## config.mk

```make
export PLATFORM = asap7
export DESIGN_NAME = ram_port_arbiter_flat
export DESIGN_NICKNAME = d
export VERILOG_FILES = /design/src/rtl/ram_port_arbiter_pkg.sv /design/src/rtl/ram_port_arbiter_if.sv /design/src/rtl/ram_port_arbiter_rr.sv /design/src/rtl/ram_port_arbiter.sv /design/src/flat_wrapper.sv
export SDC_FILE = /design/constraint.sdc
export NUM_CORES = 1
export LEC_CHECK = 0
export BUFFER_PORTS_ARGS = -buffer_cell BUFx2_ASAP7_75t_R
export CORE_ASPECT_RATIO = 0.7
export CORE_UTILIZATION = 40
export CORNER = WC
export DETAILED_ROUTE_END_ITERATION = 8
export PLACE_DENSITY = 0.8
export SYNTH_ARGS = -nofsm -noshare
export SYNTH_HDL_FRONTEND = slang
export SYNTH_HIERARCHICAL = 1
export SYNTH_MINIMUM_KEEP_SIZE = 0
export SYNTH_SLANG_ARGS = --single-unit
```

## constraint.sdc

```tcl
# times in ps, capacitances in fF
create_clock -name clk_i -period 760 [get_ports clk_i]
set_input_delay 76 -clock clk_i [delete_from_list [all_inputs] [get_ports clk_i]]
set_output_delay 76 -clock clk_i [all_outputs]
set_load 5 [all_outputs]
```

## src/rtl/ram_port_arbiter_pkg.sv

```systemverilog
// Shared definitions for the three-master RAM port arbiter.
package ram_arb_pkg;

  localparam int NUM_MASTERS = 3;

  typedef logic [1:0] master_id_t;

  localparam master_id_t M_INSTR = 2'd0;
  localparam master_id_t M_DATA  = 2'd1;
  localparam master_id_t M_UART  = 2'd2;

  // Next master in rotating order; anything past M_UART wraps back to M_INSTR.
  function automatic master_id_t next_id(input master_id_t id);
    return (id >= M_UART) ? M_INSTR : master_id_t'(id + 2'd1);
  endfunction

endpackage

```

## src/rtl/ram_port_arbiter_if.sv

```systemverilog
// Bus interfaces: one requester port per master and the single RAM macro port.
interface ram_port_arbiter_if #(
  parameter int ADDR_WIDTH = 12,
  parameter int DATA_WIDTH = 32
);
  logic                    req;
  logic [ADDR_WIDTH-1:0]   addr;
  logic                    we;
  logic [DATA_WIDTH/8-1:0] be;
  logic [DATA_WIDTH-1:0]   wdata;
  logic                    gnt;
  logic                    rvalid;
  logic [DATA_WIDTH-1:0]   rdata;

  modport master (output req, addr, we, be, wdata, input gnt, rvalid, rdata);
  modport slave  (input req, addr, we, be, wdata, output gnt, rvalid, rdata);
endinterface

interface ram_mem_if #(
  parameter int ADDR_WIDTH = 12,
  parameter int DATA_WIDTH = 32
);
  logic                    req;
  logic [ADDR_WIDTH-1:0]   addr;
  logic                    we;
  logic [DATA_WIDTH/8-1:0] be;
  logic [DATA_WIDTH-1:0]   wdata;
  logic [DATA_WIDTH-1:0]   rdata;

  modport master (output req, addr, we, be, wdata, input rdata);
  modport slave  (input req, addr, we, be, wdata, output rdata);
endinterface

```

## src/rtl/ram_port_arbiter_rr.sv

```systemverilog
// Three-way rotating round-robin picker: search starts just after the last winner.
module rr_arbiter3
  import ram_arb_pkg::*;
(
  input  logic [NUM_MASTERS-1:0] eligible_i,
  input  master_id_t             last_i,
  output logic [NUM_MASTERS-1:0] grant_o,
  output master_id_t             winner_o,
  output logic                   valid_o
);

  // Walk the three positions after last_i and take the first eligible one.
  always_comb begin
    master_id_t cand;
    cand     = last_i;
    grant_o  = '0;
    winner_o = M_INSTR;
    valid_o  = 1'b0;
    for (int k = 0; k < NUM_MASTERS; k++) begin
      cand = next_id(cand);
      if (!valid_o && eligible_i[cand]) begin
        grant_o[cand] = 1'b1;
        winner_o      = cand;
        valid_o       = 1'b1;
      end
    end
  end

endmodule

```

## src/rtl/ram_port_arbiter.sv

```systemverilog
// Shares one single-port RAM between instruction fetch, data and UART loader.
module ram_port_arbiter
  import ram_arb_pkg::*;
#(
  parameter int ADDR_WIDTH = 12,
  parameter int DATA_WIDTH = 32
) (
  input  logic                 clk_i,
  input  logic                 reset,
  input  logic                 boot_hold_i,
  ram_port_arbiter_if.slave    m0,
  ram_port_arbiter_if.slave    m1,
  ram_port_arbiter_if.slave    m2,
  ram_mem_if.master            mem,
  output logic [15:0]          conflict_cnt_o
);

  logic [NUM_MASTERS-1:0] elig_v;
  logic [NUM_MASTERS-1:0] grant_v;
  logic [NUM_MASTERS-1:0] rvalid_v;
  master_id_t             winner;
  logic                   any_gnt;
  logic                   multi_req;

  master_id_t             last_q, last_d;
  logic                   rsp_valid_q;
  master_id_t             rsp_id_q;
  logic [15:0]            conflict_q, conflict_d;

  // Core masters are locked out during boot hold; nothing is eligible in reset
  // so grants and the RAM strobe read 0 while reset is held.
  assign elig_v[M_INSTR] = m0.req & ~boot_hold_i & ~reset;
  assign elig_v[M_DATA]  = m1.req & ~boot_hold_i & ~reset;
  assign elig_v[M_UART]  = m2.req & ~reset;

  rr_arbiter3 u_rr (
    .eligible_i (elig_v),
    .last_i     (last_q),
    .grant_o    (grant_v),
    .winner_o   (winner),
    .valid_o    (any_gnt)
  );

  assign m0.gnt = grant_v[M_INSTR];
  assign m1.gnt = grant_v[M_DATA];
  assign m2.gnt = grant_v[M_UART];

  // Route the winner's request onto the RAM port; idle bus is all zeros.
  always_comb begin
    mem.req   = any_gnt;
    mem.addr  = '0;
    mem.we    = 1'b0;
    mem.be    = '0;
    mem.wdata = '0;
    if (any_gnt) begin
      case (winner)
        M_INSTR: begin
          mem.addr  = m0.addr;
          mem.we    = m0.we;
          mem.be    = m0.be;
          mem.wdata = m0.wdata;
        end
        M_DATA: begin
          mem.addr  = m1.addr;
          mem.we    = m1.we;
          mem.be    = m1.be;
          mem.wdata = m1.wdata;
        end
        M_UART: begin
          mem.addr  = m2.addr;
          mem.we    = m2.we;
          mem.be    = m2.be;
          mem.wdata = m2.wdata;
        end
        default: begin
          mem.addr  = '0;
        end
      endcase
    end
  end

  // Two or more eligible requesters in one cycle count as a conflict.
  assign multi_req = (elig_v[0] & elig_v[1]) | (elig_v[0] & elig_v[2]) | (elig_v[1] & elig_v[2]);

  // Next-state for round-robin pointer and saturating conflict counter.
  always_comb begin
    last_d     = any_gnt ? winner : last_q;
    conflict_d = conflict_q;
    if (multi_req && (conflict_q != 16'hFFFF)) begin
      conflict_d = conflict_q + 16'd1;
    end
  end

  // Pointer, response tracker and counter; reset drops any in-flight response.
  always_ff @(posedge clk_i or posedge reset) begin
    if (reset) begin
      last_q      <= M_UART;
      rsp_valid_q <= 1'b0;
      rsp_id_q    <= M_INSTR;
      conflict_q  <= 16'd0;
    end else begin
      last_q      <= last_d;
      rsp_valid_q <= any_gnt;
      rsp_id_q    <= winner;
      conflict_q  <= conflict_d;
    end
  end

  assign rvalid_v[M_INSTR] = rsp_valid_q && (rsp_id_q == M_INSTR);
  assign rvalid_v[M_DATA]  = rsp_valid_q && (rsp_id_q == M_DATA);
  assign rvalid_v[M_UART]  = rsp_valid_q && (rsp_id_q == M_UART);

  assign m0.rvalid = rvalid_v[M_INSTR];
  assign m1.rvalid = rvalid_v[M_DATA];
  assign m2.rvalid = rvalid_v[M_UART];

  assign m0.rdata = rvalid_v[M_INSTR] ? mem.rdata : '0;
  assign m1.rdata = rvalid_v[M_DATA]  ? mem.rdata : '0;
  assign m2.rdata = rvalid_v[M_UART]  ? mem.rdata : '0;

  assign conflict_cnt_o = conflict_q;

endmodule
```

## src/flat_wrapper.sv

```systemverilog
// flat-port wrapper written by rule: the top's interface ports become plain ports
module ram_port_arbiter_flat import ram_arb_pkg::*;
#(
  parameter int ADDR_WIDTH = 12,
  parameter int DATA_WIDTH = 32
)
  (clk_i, reset, boot_hold_i, conflict_cnt_o, m0_req, m0_addr, m0_we, m0_be, m0_wdata, m0_gnt, m0_rvalid, m0_rdata, m1_req, m1_addr, m1_we, m1_be, m1_wdata, m1_gnt, m1_rvalid, m1_rdata, m2_req, m2_addr, m2_we, m2_be, m2_wdata, m2_gnt, m2_rvalid, m2_rdata, mem_req, mem_addr, mem_we, mem_be, mem_wdata, mem_rdata);
  ram_port_arbiter_if #(.ADDR_WIDTH(ADDR_WIDTH), .DATA_WIDTH(DATA_WIDTH)) m0_i ();
  ram_port_arbiter_if #(.ADDR_WIDTH(ADDR_WIDTH), .DATA_WIDTH(DATA_WIDTH)) m1_i ();
  ram_port_arbiter_if #(.ADDR_WIDTH(ADDR_WIDTH), .DATA_WIDTH(DATA_WIDTH)) m2_i ();
  ram_mem_if #(.ADDR_WIDTH(ADDR_WIDTH), .DATA_WIDTH(DATA_WIDTH)) mem_i ();
  input  logic clk_i;
  input  logic reset;
  input  logic boot_hold_i;
  output logic [15:0] conflict_cnt_o;
  input wire logic [$bits(m0_i.req)-1:0] m0_req;
  input wire logic [$bits(m0_i.addr)-1:0] m0_addr;
  input wire logic [$bits(m0_i.we)-1:0] m0_we;
  input wire logic [$bits(m0_i.be)-1:0] m0_be;
  input wire logic [$bits(m0_i.wdata)-1:0] m0_wdata;
  output wire logic [$bits(m0_i.gnt)-1:0] m0_gnt;
  output wire logic [$bits(m0_i.rvalid)-1:0] m0_rvalid;
  output wire logic [$bits(m0_i.rdata)-1:0] m0_rdata;
  input wire logic [$bits(m1_i.req)-1:0] m1_req;
  input wire logic [$bits(m1_i.addr)-1:0] m1_addr;
  input wire logic [$bits(m1_i.we)-1:0] m1_we;
  input wire logic [$bits(m1_i.be)-1:0] m1_be;
  input wire logic [$bits(m1_i.wdata)-1:0] m1_wdata;
  output wire logic [$bits(m1_i.gnt)-1:0] m1_gnt;
  output wire logic [$bits(m1_i.rvalid)-1:0] m1_rvalid;
  output wire logic [$bits(m1_i.rdata)-1:0] m1_rdata;
  input wire logic [$bits(m2_i.req)-1:0] m2_req;
  input wire logic [$bits(m2_i.addr)-1:0] m2_addr;
  input wire logic [$bits(m2_i.we)-1:0] m2_we;
  input wire logic [$bits(m2_i.be)-1:0] m2_be;
  input wire logic [$bits(m2_i.wdata)-1:0] m2_wdata;
  output wire logic [$bits(m2_i.gnt)-1:0] m2_gnt;
  output wire logic [$bits(m2_i.rvalid)-1:0] m2_rvalid;
  output wire logic [$bits(m2_i.rdata)-1:0] m2_rdata;
  output wire logic [$bits(mem_i.req)-1:0] mem_req;
  output wire logic [$bits(mem_i.addr)-1:0] mem_addr;
  output wire logic [$bits(mem_i.we)-1:0] mem_we;
  output wire logic [$bits(mem_i.be)-1:0] mem_be;
  output wire logic [$bits(mem_i.wdata)-1:0] mem_wdata;
  input wire logic [$bits(mem_i.rdata)-1:0] mem_rdata;
  assign m0_i.req = m0_req;
  assign m0_i.addr = m0_addr;
  assign m0_i.we = m0_we;
  assign m0_i.be = m0_be;
  assign m0_i.wdata = m0_wdata;
  assign m0_gnt = m0_i.gnt;
  assign m0_rvalid = m0_i.rvalid;
  assign m0_rdata = m0_i.rdata;
  assign m1_i.req = m1_req;
  assign m1_i.addr = m1_addr;
  assign m1_i.we = m1_we;
  assign m1_i.be = m1_be;
  assign m1_i.wdata = m1_wdata;
  assign m1_gnt = m1_i.gnt;
  assign m1_rvalid = m1_i.rvalid;
  assign m1_rdata = m1_i.rdata;
  assign m2_i.req = m2_req;
  assign m2_i.addr = m2_addr;
  assign m2_i.we = m2_we;
  assign m2_i.be = m2_be;
  assign m2_i.wdata = m2_wdata;
  assign m2_gnt = m2_i.gnt;
  assign m2_rvalid = m2_i.rvalid;
  assign m2_rdata = m2_i.rdata;
  assign mem_req = mem_i.req;
  assign mem_addr = mem_i.addr;
  assign mem_we = mem_i.we;
  assign mem_be = mem_i.be;
  assign mem_wdata = mem_i.wdata;
  assign mem_i.rdata = mem_rdata;
  ram_port_arbiter #(.ADDR_WIDTH(ADDR_WIDTH), .DATA_WIDTH(DATA_WIDTH)) u_core (.clk_i(clk_i), .reset(reset), .boot_hold_i(boot_hold_i), .m0(m0_i), .m1(m1_i), .m2(m2_i), .mem(mem_i), .conflict_cnt_o(conflict_cnt_o));
endmodule
```

# Word level (Yosys, flattened, before mapping)
# Cells that the tools add are included.
word_totals:
  memories: 0
  latch_bits: 0
  ramBits: 0
  mem_bits_ro: 0
  inputBits: 185
  ff_bits: 21
classes:
  shifts: 0
  n_mux: 35
  add_sub_neg: 4
  n_mul: 0
  reduce_logical: 13
  n_eq_ne: 5
  n_lt_le_gt_ge: 9
  n_div: 0
  n_bitwise: 14
ops:
  columns: ["cell", "n"]
  rows:
  - ["$mux W32", 4]
  - ["$pmux W32 S3", 1]
  - ["$pmux W12 S3", 1]
  - ["$add A16 B1 Y16 const B", 1]
  - ["$ne A16 B16 Y1 const B", 1]
  - ["$mux W12", 1]
  - ["$mux W2", 6]
  - ["$pmux W4 S3", 1]
  - ["$mux W1", 10]
  - ["$logic_and A1 B1 Y1", 9]
  - ["$lt A2 B3 Y1 const B", 3]
  - ["$mux W3", 3]
  - ["$and A1 B1 Y1", 8]
  - ["$add A2 B1 Y2 const B", 3]
  - ["$bmux W1 S2", 3]
  - ["$demux W1 S2", 3]
  - ["$ge A2 B1 Y1 const B", 3]
  - ["$ge A2 B2 Y1 const B", 3]
  - ["$or A3 B3 Y3", 2]
  - ["$eq A2 B1 Y1 const B", 2]
  - ["$eq A2 B2 Y1 const B", 2]
  - ["$logic_not A2 Y1", 2]
  - ["$mux W4", 1]
  - ["$pmux W1 S3", 1]
  - ["other kinds (3)", 6]

# Longest topological paths before layout
# Gate-level depths: netlist (run 1).
depth:
  ltp_word: 15
  mapped_depth: 12
  ltp_nobuf: 9

# Cells and area by module
# The synthesis (run 1) kept the hierarchy.
modules_own_cells:
  columns: ["mod", "seq_area_each_um2", "cells_per_inst", "area_each_um2", "instances"]
  rows:
  - ["ram_port_arbiter", 7.961, 446, 47.064, 1]
  - ["rr_arbiter3", 0.000, 13, 1.210, 1]

# Worst setup path before layout (run 1)
# OpenSTA, ideal clock, no wires.
synth_timing:
  path_type: "input port to output port"
  start: "input reset"
  end: "output mem_addr[10]"
  required_time_ps: 684.0
  setup_slack_ps: 113.4
  cell_stages: 10
  arrival_time_ps: 570.6
  cell_sequence: "INVx1 -> AND2x2 -> AND2x4 -> BUFx2 -> INVx1 -> AND2x2 -> BUFx2 -> BUFx2 -> AO22x1 -> AND2x2"
synth_between:
  elab_chain_len: 14
synth_rtl:
  columns: ["element", "line_no", "text"]
  rows:
  - ["from (decl)", "flat_wrapper.sv:13", "input logic reset;"]
  - ["$not A1 Y1 (*)", "ram_port_arbiter.sv:34", "assign elig_v[M_UART] = m2.req & ~reset;"]
  - ["$and A1 B1 Y1 (*)", "ram_port_arbiter.sv:34", null]
  - ["net u_core.elig_v[2]", "ram_port_arbiter.sv:18", "logic [NUM_MASTERS-1:0] elig_v;"]
  - ["$bmux W1 S2", "ram_port_arbiter_rr.sv:21", "if (!valid_o && eligible_i[cand]) begin"]
  - ["$mux W1 (not written as such)", "ram_port_arbiter_rr.sv:21", null]
  - ["$mux W1", "ram_port_arbiter_rr.sv:21", null]
  - ["$logic_not A1 Y1", "ram_port_arbiter_rr.sv:21", null]
  - ["$logic_and A1 B1 Y1", "ram_port_arbiter_rr.sv:21", null]
  - ["$mux W1", "ram_port_arbiter_rr.sv:21", null]
  - ["$logic_not A1 Y1", "ram_port_arbiter_rr.sv:21", null]
  - ["$logic_and A1 B1 Y1", "ram_port_arbiter_rr.sv:21", null]
  - ["$mux W2 (*)", "ram_port_arbiter_rr.sv:21", null]
  - ["net u_core.winner[1]", "ram_port_arbiter.sv:21", "master_id_t winner;"]
  - ["$eq A2 B2 Y1, or another cell as far along", "ram_port_arbiter.sv:56", "case (winner)"]
  - ["$pmux W12 S3 (*)", "ram_port_arbiter.sv:56", null]
  - ["$mux W12 (*)", "ram_port_arbiter.sv:55", "if (any_gnt) begin"]
  - ["to (decl)", "flat_wrapper.sv:41", "output wire logic [$bits(mem_i.addr)-1:0] mem_addr;"]
# The timed path passes the listed nets; every way through them passes the cells marked *. The select of a mux whose other input is x is not followed.

# Worst setup path in the final report (run 1)
layout_timing:
  start: "register u_core.last_q[1]"
  end: "output mem_wdata[31]"
layout_between:
  elab_chain_len: 14
layout_rtl:
  columns: ["element", "line_no", "text"]
  rows:
  - ["from (decl)", "ram_port_arbiter.sv:25", "master_id_t last_q, last_d;"]
  - ["from (signal assigned)", "ram_port_arbiter.sv:102", "last_q <= last_d;"]
  - ["$add A2 B1 Y2 or $ge A2 B2 Y1 (tied branches)", "ram_port_arbiter_pkg.sv:14", "return (id >= M_UART) ? M_INSTR : master_id_t'(id + 2'd1);"]
  - ["$mux W2 (*)", "ram_port_arbiter_pkg.sv:14", null]
  - ["branches (longest 11 deep; another with $add A2 B1 Y2)", null, null]
  - ["$mux W32 (*)", "ram_port_arbiter.sv:55", null]
  - ["to (decl)", "flat_wrapper.sv:44", "output wire logic [$bits(mem_i.wdata)-1:0] mem_wdata;"]
# Every way passes the cells marked *. The select of a mux whose other input is x is not followed.

==> reports/summary.txt, run 1 <==
Io pins -> 353
Setup WS post-layout -> 53.2 ps
Post-DR vias/cell -> 6.39
# hold bufs at CTS -> 0
Pin count of the biggest net entering global routing -> 51
Sequential share of the synthesized area -> 16.5%
Final nets -> 988
Hold Slack -> 63.3 ps
CTS Buf Count -> 3
Dpl ws -> 102 ps
Routed wire per std cell -> 2.08 µm
Hold WC Path Type -> in2async
CTS sink count -> 21
Hold Fails Final Rpt -> 0
Inst Count DP -> 864
Syn_area_per_cell -> 0.105 µm²
Highest clock rate -> 1410 MHz
Drc violations -> 0
CTS clk-pin slew, worst paths -> 33 ps
Post-Synthesis Cell Area -> 48.3 µm²
I/O Buffers -> 352
Clock Latency Late Sink -> 74 ps
Routability cong. -> 0.604
Status -> finished, final reports clean
Crit path DAT -> 631 ps
DR iter-0 viols -> 111
H-tree depth -> 1
Fillers -> 620
Total Power -> 0.175 mW
Antenna diode count -> 0
Finished Layout Cells -> 868
Max-slew violations -> 0
First-pass GRT wire length -> 2720 µm
# resized after CTS -> 0
Detailed Route WL -> 1800 µm
Post-route antenna net violation count -> 0
Root Buffer -> BUFx4
Startpoint types -> flop
Area delta synth->final -> 54.7%
Router iterations before antenna repair -> 4
Normalized max-slew margin -> 22.5%
Worst EP required -> 684 ps
Via Count -> 5549
Number of global-route vias before repair -> 5535
Share of cells above drive strength 1 -> 72.7%
Unrepaired setup endpoints after global routing -> false
Final period util -> 93.0%
Least-Margin Pin Slew -> 248 ps
CP Capture Type -> output pin
Area of the core -> 116 µm²
Setup TNS Final -> 0 ps
Layout Skew -> 4.21 ps
VDD IR-drop max -> 772 µV
MaxCap Viol Count -> 0
Row count -> 33
Final worst path period need -> 707 ps
Design Area, Final -> 74.7 µm²
Synth cell types -> 29
GRT overflow -> 0
PD cells -> 2340 nW/µm²
Setup violations, final -> 0
Total track usage -> 12.4%
CP max FO -> 49
Die area -> 169 µm²
Die height -> 11.2 µm
Setup Crit Path Kind -> reg2out
Mapped Cells -> 459
Ys Warns -> 34
Synth Register Bits -> 21
Initial Utilization -> 41.5%
CTS tree -> done
Clock tree buffer depth -> 2
DIE WIDTH -> 15.1 µm
Leak Pwr -> 1100 nW
Post-layout util -> 64.1%
Placed instance area -> 74.3 µm²
DP HPWL -> 1540 µm
Postcts setup bufs -> 0
-- area by class of cell --
class | count | area [µm²] | share of cell area (%)
Clock buffer | 4 | 0.379 | 0.508
Inverter | 31 | 1.40 | 1.87
Multi-Input combinational cell | 366 | 35.9 | 48.1
Timing Repair Buffer | 359 | 26.2 | 35.1
Tie cell | 21 | 0.919 | 1.23
Sequential cell | 21 | 7.96 | 10.7
Tap cell | 66 | 1.92 | 2.58
-- worst paths after layout --
path,startpoint,end,slack [ps],cells after the start
max reg2reg,u_core/conflict_cnt_o[4]$_DFFE_PP0P_,u_core/conflict_cnt_o[13]$_DFFE_PP0P_,318,4
max in group asynchronous,reset,u_core/last_q[1]$_DFFE_PP1P_,613,3
min,reset,u_core/conflict_cnt_o[4]$_DFFE_PP0P_,63,3
min reg2reg,u_core/conflict_cnt_o[15]$_DFFE_PP0P_,u_core/conflict_cnt_o[15]$_DFFE_PP0P_,89,1
min in group clk_i,boot_hold_i,u_core/conflict_cnt_o[12]$_DFFE_PP0P_,74,5
max,u_core/last_q[1]$_DFFE_PP1P_,mem_wdata[31],53,9
-- synth_stat cells, drive strengths merged --
master     count  area share [%]
AND3           7             1.3
AO22          49              13
TIEHI          1           0.091
INV           31             2.8
MAJ            1            0.27
AOI21          5             1.2
NAND2          3            0.54
AO21          50             9.1
OAI21          1            0.24
AND2         201              37
OA21           5             1.1
OR4            5             1.1
XNOR2         12             4.3
DFFASRHQN     21              16
OR3            6             1.1
BUF           40             6.2
NOR2           9             1.6
AND5           3            0.72
OR5            2            0.51
OR2            2            0.36
AND4           5             1.1
-- power by group --
group / total [mW] / internal, mW / switching (mW)
Combinational: 0.118 / 0.0531 / 0.0642
Sequential: 0.0421 / 0.0330 / 0.00910
Clock: 0.0141 / 0.00658 / 0.00749
-- logic make-up (layout without fill, tap and decap cells) --
logic type	Yosys count	after routing	share of synthesized area [%]
and+or+nand+nor	243	243	44.9
adders and majority gates	1	1	0.272
AOI/OAI and AO/OA	110	110	24.9
other	1	21	0.0906
xor gates and xnor gates	12	12	4.29
DFF	21	21	16.5
buffers and inverters	71	394	9.03
-- worst max-delay path: stages (launching register included) --
cell         delay (ps)
DFFASRHQNx1          90
INVx1                47
AOI21x1              24
AO21x1               38
AND2x4               52
INVx2                21
AND2x2              107
AO22x1               75
AND2x2               31
BUFx2                42
-- state kept, by name (all words and copies together), names as in the netlist --
| name | count |
|---|---|
| u_core/last_q | 2 |
| u_core/rsp_valid_q | 1 |
| u_core/rsp_id_q | 2 |
| u_core/conflict_cnt_o | 16 |
-- layer usage --
layer	share of wire (%)	wire length, µm	track usage, %
M3	41	747	23.1
M7	0	0	0
M2	32	573	23.5
M4	16	291	7.88
M6	0	0	0
M5	10	189	6.48
-- cell usage in the layout, fill, tap and decap left out, types with 6 or more instances in the layout --
master	n
AO21x1	50
BUFx2	358
AND3x1	6
XNOR2x1	10
AND2x2	200
TIEHIx1	21
OR3x1	6
NOR2x1	9
AO22x1	49
INVx1	28
DFFASRHQNx1	21
No activity file was read; power rests on OpenSTA's default activity.
==> run 2, diff against run 1 <==
- CTS_BUF_LIST: default -> BUFx8_ASAP7_75t_R
- MAX_ROUTING_LAYER: default -> M5
==> run 2 against run 1 <==
Effect of this change: global-route usage increased by 3.8 points; flip-flop and latch count stayed put; worst hold slack better by 12 ps; register-to-register slack got worse by 7 ps; total power rose by 2.6%; clock skew down 1.4 ps; maximum frequency is 3.1% higher; largest power group unchanged; highest routed layer unchanged.
==> reports/summary.txt, run 2 (same netlist as run 1, synthesis figures left out) <==
Final period util -> 90.2% (-2.8 points)
Pin count of the biggest net entering global routing -> 51 (unchanged)
Highest clock rate -> 1460 MHz (+3.1%)
Fillers -> 678 (+9.4%)
Routed wire per std cell -> 2.09 µm (+0.61%)
Detailed Route WL -> 1810 µm (+0.61%)
Via Count -> 5467 (-1.5%)
First-pass GRT wire length -> 2720 µm (-0.18%)
Unrepaired setup endpoints after global routing -> false
Placed instance area -> 74.3 µm² (unchanged)
Root Buffer -> BUFx8
Initial Utilization -> 41.5% (unchanged)
Number of global-route vias before repair -> 5523 (-0.22%)
Reg2Reg Capture Point -> u_core/last_q[1]$_DFFE_PP1P_
Worst EP required -> 684 ps (about the same)
Startpoint types -> flop
Die area -> 169 µm² (unchanged)
Worst Setup SP -> u_core/last_q[1]$_DFFE_PP1P_
Area of the core -> 116 µm² (unchanged)
DP HPWL -> 1550 µm (+0.54%)
Row count -> 33 (unchanged)
Normalized max-slew margin -> 27.3% (+4.8 points)
Post-DR vias/cell -> 6.30 (-1.5%)
# resized after CTS -> 0 (unchanged)
Reg2Reg Depth -> 8 (+4)
Final nets -> 988 (unchanged)
Max FFs per register -> 16 (unchanged)
Post-route antenna net violation count -> 0 (unchanged)
Crit path buffers/inverters -> 4 (+1)
MaxCap Viol Count -> 0 (unchanged)
Io pins -> 353 (unchanged)
DIE WIDTH -> 15.1 µm (unchanged)
GRT overflow -> 0 (unchanged)
DR iter-0 viols -> 146 (+32%)
Die height -> 11.2 µm (unchanged)
CTS clk-pin slew, worst paths -> 23 ps (-10 ps)
CP Capture Type -> output pin
Leak Pwr -> 1100 nW (+0.40%)
Setup TNS Final -> 0 ps (unchanged)
Dpl ws -> 102 ps (-0.221 ps)
Setup WS post-layout -> 74.7 ps (+21.5 ps)
# hold bufs at CTS -> 0 (unchanged)
CP max FO -> 49 (unchanged)
PD cells -> 2390 nW/µm² (+2.3%)
Clock tree buffer depth -> 2 (unchanged)
CP max stage delay -> 107 ps (about the same)
Setup violations, final -> 0 (unchanged)
Register-to-register path setup slack -> 311 ps (-7 ps)
Max-slew violations -> 0 (unchanged)
Hold Fails Final Rpt -> 0 (unchanged)
Total track usage -> 16.1% (+3.8 points)
H-tree depth -> 1 (unchanged)
I/O Buffers -> 352 (unchanged)
Final worst path period need -> 685 ps (-21.5 ps)
Total Power -> 0.179 mW (+2.6%)
VDD IR-drop max -> 818 µV (+5.9%)
Router iterations before antenna repair -> 3 (-1)
CTS tree -> done
Critical-path cell list -> INVx1, INVx2, AO21x1, AND2x4, INVx2, AND2x2, AO22x1, AND2x2, BUFx2
Slowest CP cell -> AND2x2
Status -> finished, final reports clean
Most common cell after layout, fill and taps aside -> BUFx2
Share of cells above drive strength 1 -> 72.6% (-0.12 points)
Hold Slack -> 75.8 ps (+12.5 ps)
Least-Margin Pin Slew -> 233 ps (-15.5 ps)
R2r startpoint -> u_core/last_q[1]$_DFFE_PP1P_
Crit path DAT -> 609 ps (-21 ps)
Setup Crit Path Kind -> reg2out
Family with the most delay on the worst path -> simple AND/OR/NAND/NOR gates
Postcts setup bufs -> 0 (unchanged)
Design Area, Final -> 74.9 µm² (+0.25%)
Antenna diode count -> 0 (unchanged)
Routability cong. -> 0.674 (+12%)
Layout Skew -> 2.86 ps (-1.36 ps)
Clock Latency Late Sink -> 64 ps (-11 ps)
CTS sink count -> 21 (unchanged)
Commonest cells after routing, fill and taps aside -> BUFx2 (357), AND2x2 (200), AO21x1 (50), AO22x1 (49), INVx1 (29)
Drc violations -> 0 (unchanged)
Area delta synth->final -> 55.1%
CTS Buf Count -> 3 (unchanged)
Hold WC Path Type -> in2async
==> run 2: cell count changes in the layout (fill, tap and decap cells not counted), sizes merged <==
cell,before,now
BUF,363,362
INV,31,32
==> run 2: per-stage QoR <==
stage	std cells	util, %
6_report	868	64.3
5_1_grt	868	64.3
4_1_cts	868	64.3
3_5_place_dp	864	63.8
3_3_place_gp	864	63.8
2_1_floorplan	479	-
==> run 2: worst max-delay path by stage <==
stage	to	slack (ps)	cells after the start
floorplan	mem_addr[10]	113	10
global placement	mem_be[3]	112	11
finish	mem_wdata[9]	75	9
detailed placement	mem_addr[4]	102	11
CTS	mem_be[3]	79	9
global route	mem_be[3]	50	9
==> run 2: report_power, final <==
| group | total [mW] | leakage [nW] | internal [mW] | switching [mW] |
|---|---|---|---|---|
| Combinational | 0.118 | 1040 | 0.0531 | 0.0642 |
| Clock | 0.0185 | 10.3 | 0.0107 | 0.00775 |
| Sequential | 0.0423 | 55.4 | 0.0331 | 0.00911 |
==> run 2: layout make-up <==
type / instances / area [µm²] / share of cell area [%]
clock buffers: 3 / 0.525 / 0.701
clock inverters: 1 / 0.0437 / 0.0584
inverters: 31 / 1.40 / 1.87
multi-input cells: 366 / 35.9 / 48.0
flip-flops and latches: 21 / 7.96 / 10.6
well taps: 66 / 1.92 / 2.57
tie cells: 21 / 0.919 / 1.23
repair buffers: 359 / 26.2 / 35.0
==> run 2: layer usage <==
metal	part of all wire, %	wire length, µm	track usage [%]
M2	34	611	24.7
M5	10	186	6.65
M4	15	269	6.85
M7	0	0	-
M6	0	0	-
M3	41	745	23.0
==> run 2: worst register-to-register path: cells and delay by family, from the launching register on <==
| family | cells | stage delay, ps |
|---|---|---|
| buffers and inverters | 4 | 159 |
| flip-flops | 1 | 82 |
| AO/OA/AOI/OAI | 2 | 71 |
| AND/OR/NAND/NOR | 2 | 112 |
==> run 3, diff against run 2 <==
- CORE_ASPECT_RATIO: 0.7 -> 1.2
- SKIP_LAST_GASP: default -> 1
==> run 3 against run 2 <==
Effect of this change: flip-flop and latch count is the same; total power rose by 0.13%; first-iteration DRC count fell by 50%; worst hold slack improved by 1.4 ps; non-clock buffer count is 1 higher; critical endpoint is now mem_wdata[26].
==> reports/summary.txt, run 3 (same netlist as run 1, synthesis figures left out) <==
Die area -> 169 µm² (-0.31%)
Hold Fails Final Rpt -> 0 (unchanged)
Share of cells above drive strength 1 -> 72.7% (+0.16 points)
Post-layout util -> 63.7% (-0.61 points)
Inst Count DP -> 887 (+2.7%)
Setup violations, final -> 0 (unchanged)
Antenna diode count -> 0 (unchanged)
Placed instance area -> 75.0 µm² (+0.94%)
Row count -> 44 (+33%)
Final period util -> 88.9% (-1.3 points)
Critical-path cell list -> INVx1, INVx2, AO21x1, AND2x4, INVx2, AND2x2, AO22x1, AND2x2, BUFx2
Unrepaired setup endpoints after global routing -> false
Number of global-route vias before repair -> 5400 (-2.2%)
GRT overflow -> 0 (unchanged)
Finished Layout Cells -> 891 (+2.6%)
MaxCap Viol Count -> 0 (unchanged)
Detailed Route WL -> 1730 µm (-4.5%)
Least-Margin Pin Slew -> 222 ps (-11.1 ps)
Status -> finished, final reports clean
Total track usage -> 15.6% (-0.54 points)
First-pass GRT wire length -> 2660 µm (-2.1%)
Max FFs per register -> 16 (unchanged)
Dpl ws -> 108 ps (+6.34 ps)
VDD IR-drop max -> 1310 µV (+60%)
Most common cell after layout, fill and taps aside -> BUFx2
Leak Pwr -> 1100 nW (about the same)
Setup TNS Final -> 0 ps (unchanged)
Max-slew violations -> 0 (unchanged)
Design Area, Final -> 75.6 µm² (+0.95%)
Highest clock rate -> 1480 MHz (+1.4%)
Io pins -> 353 (unchanged)
Family with the most delay on the worst path -> simple AND/OR/NAND/NOR gates
Clk pwr share -> 10.5% (+0.2 points)
DR WL M3 -> 732 µm (-1.7%)
Clock Latency Late Sink -> 64 ps (about the same)
Die height -> 14.0 µm (+25%)
Worst EP required -> 684 ps (about the same)
H-tree depth -> 1 (unchanged)
Net Sw Frac -> 45.3% (about the same)
Hold WC Path Type -> in2async
Crit path buffers/inverters -> 4 (unchanged)
CTS tree -> done
Root Buffer -> BUFx8
CP max stage delay -> 108 ps (about the same)
Via Count -> 5385 (-1.5%)
Flop pwr share -> 23.5% (about the same)
Crit path DAT -> 600 ps (-10 ps)
Commonest cells after routing, fill and taps aside -> BUFx2 (359), AND2x2 (200), AO21x1 (50), AO22x1 (49), INVx1 (28)
DR iter-0 viols -> 73 (-50%)
Slowest CP cell -> AND2x2
Routed wire per std cell -> 1.94 µm (-7.0%)
Area delta synth->final -> 56.6%
WL M2 -> 550 µm (-10%)
Routability cong. -> 0.718 (+6.4%)
Area of the core -> 119 µm² (+1.9%)
Initial Utilization -> 40.7% (-0.78 points)
# resized after CTS -> 0 (unchanged)
Logic gate share of total power -> 65.9% (-0.2 points)
Final nets -> 989 (+0.10%)
I/O Buffers -> 352 (unchanged)
CP Capture Type -> output pin
PD cells -> 2370 nW/µm² (-0.82%)
Postcts setup bufs -> 0 (unchanged)
Post-DR vias/cell -> 6.04 (-4.0%)
CTS sink count -> 21 (unchanged)
Startpoint types -> flop
Drc violations -> 0 (unchanged)
# hold bufs at CTS -> 0 (unchanged)
Pint -> 0.0970 mW (about the same)
Final worst path period need -> 676 ps (-9.73 ps)
Total Power -> 0.179 mW (+0.13%)
Pin count of the biggest net entering global routing -> 51 (unchanged)
Hold Slack -> 77.2 ps (+1.36 ps)
Setup WS post-layout -> 84.5 ps (+9.73 ps)
DP HPWL -> 1500 µm (-3.6%)
NetSw -> 0.0812 mW (+0.16%)
Post-route antenna net violation count -> 0 (unchanged)
CTS clk-pin slew, worst paths -> 23 ps (about the same)
Register-to-register path setup slack -> 320 ps (+9 ps)
CP max FO -> 49 (unchanged)
Setup Crit Path Kind -> reg2out
Clock tree buffer depth -> 2 (unchanged)
Router iterations before antenna repair -> 3 (unchanged)
Routed length on M4 -> 323 µm (+20%)
DIE WIDTH -> 12.0 µm (-21%)
Layout Skew -> 2.69 ps (-0.168 ps)
CTS Buf Count -> 3 (unchanged)
Normalized max-slew margin -> 30.8% (+3.5 points)
==> run 3: changes by cell type in the layout (fill, tap and decap cells not counted), sizes merged <==
| cell | before | now |
|---|---|---|
| BUF | 362 | 363 |
==> run 3: path summary, 6_finish.rpt <==
kind / startpoint / cells past startpoint / endpoint
min in group clk_i: boot_hold_i / 5 / u_core/conflict_cnt_o[12]$_DFFE_PP0P_
setup / recovery: u_core/last_q[1]$_DFFE_PP1P_ / 9 / mem_wdata[26]
hold / removal: reset / 3 / u_core/conflict_cnt_o[8]$_DFFE_PP0P_
max in group asynchronous: reset / 3 / u_core/last_q[1]$_DFFE_PP1P_
setup reg to reg: u_core/conflict_cnt_o[4]$_DFFE_PP0P_ / 4 / u_core/conflict_cnt_o[13]$_DFFE_PP0P_
hold reg to reg: u_core/conflict_cnt_o[15]$_DFFE_PP0P_ / 1 / u_core/conflict_cnt_o[15]$_DFFE_PP0P_
==> run 3: power by group through the flow <==
stage	logic [mW]	clock network [mW]	registers, mW
6_report	0.118	0.0189	0.0422
5_1_grt	0.123	0.0197	0.0429
4_1_cts	0.119	0.0189	0.0422
3_5_place_dp	0.118	0	0.0427
3_3_place_gp	0.117	0	0.0424
2_1_floorplan	0.0829	0	0.0411
==> run 3: layer usage <==
metal / part of all wire [%] / up-vias / track usage, %
M7: 0 / - / -
M6: 0 / 0 / -
M5: 7.1 / 0 / 4.53
M4: 19 / 118 / 8.81
M3: 42 / 487 / 22.4
M2: 32 / 2616 / 23.3
M1: - / 2164 / -
==> run 3: tightest hold or removal path, stage by stage <==
cell,delay (ps)
BUFx2,26
INVx1,14
BUFx2,72
==> run 3: layout make-up <==
| class | instances | area, µm² |
|---|---|---|
| clock inverters | 1 | 0.0583 |
| inverters | 31 | 1.40 |
| tie cells | 21 | 0.919 |
| well taps | 88 | 2.57 |
| clock buffers | 3 | 0.525 |
| flip-flops and latches | 21 | 7.96 |
| fillers | 663 | 43.1 |
| repair buffers | 360 | 26.3 |
| multi-input cells | 366 | 35.9 |
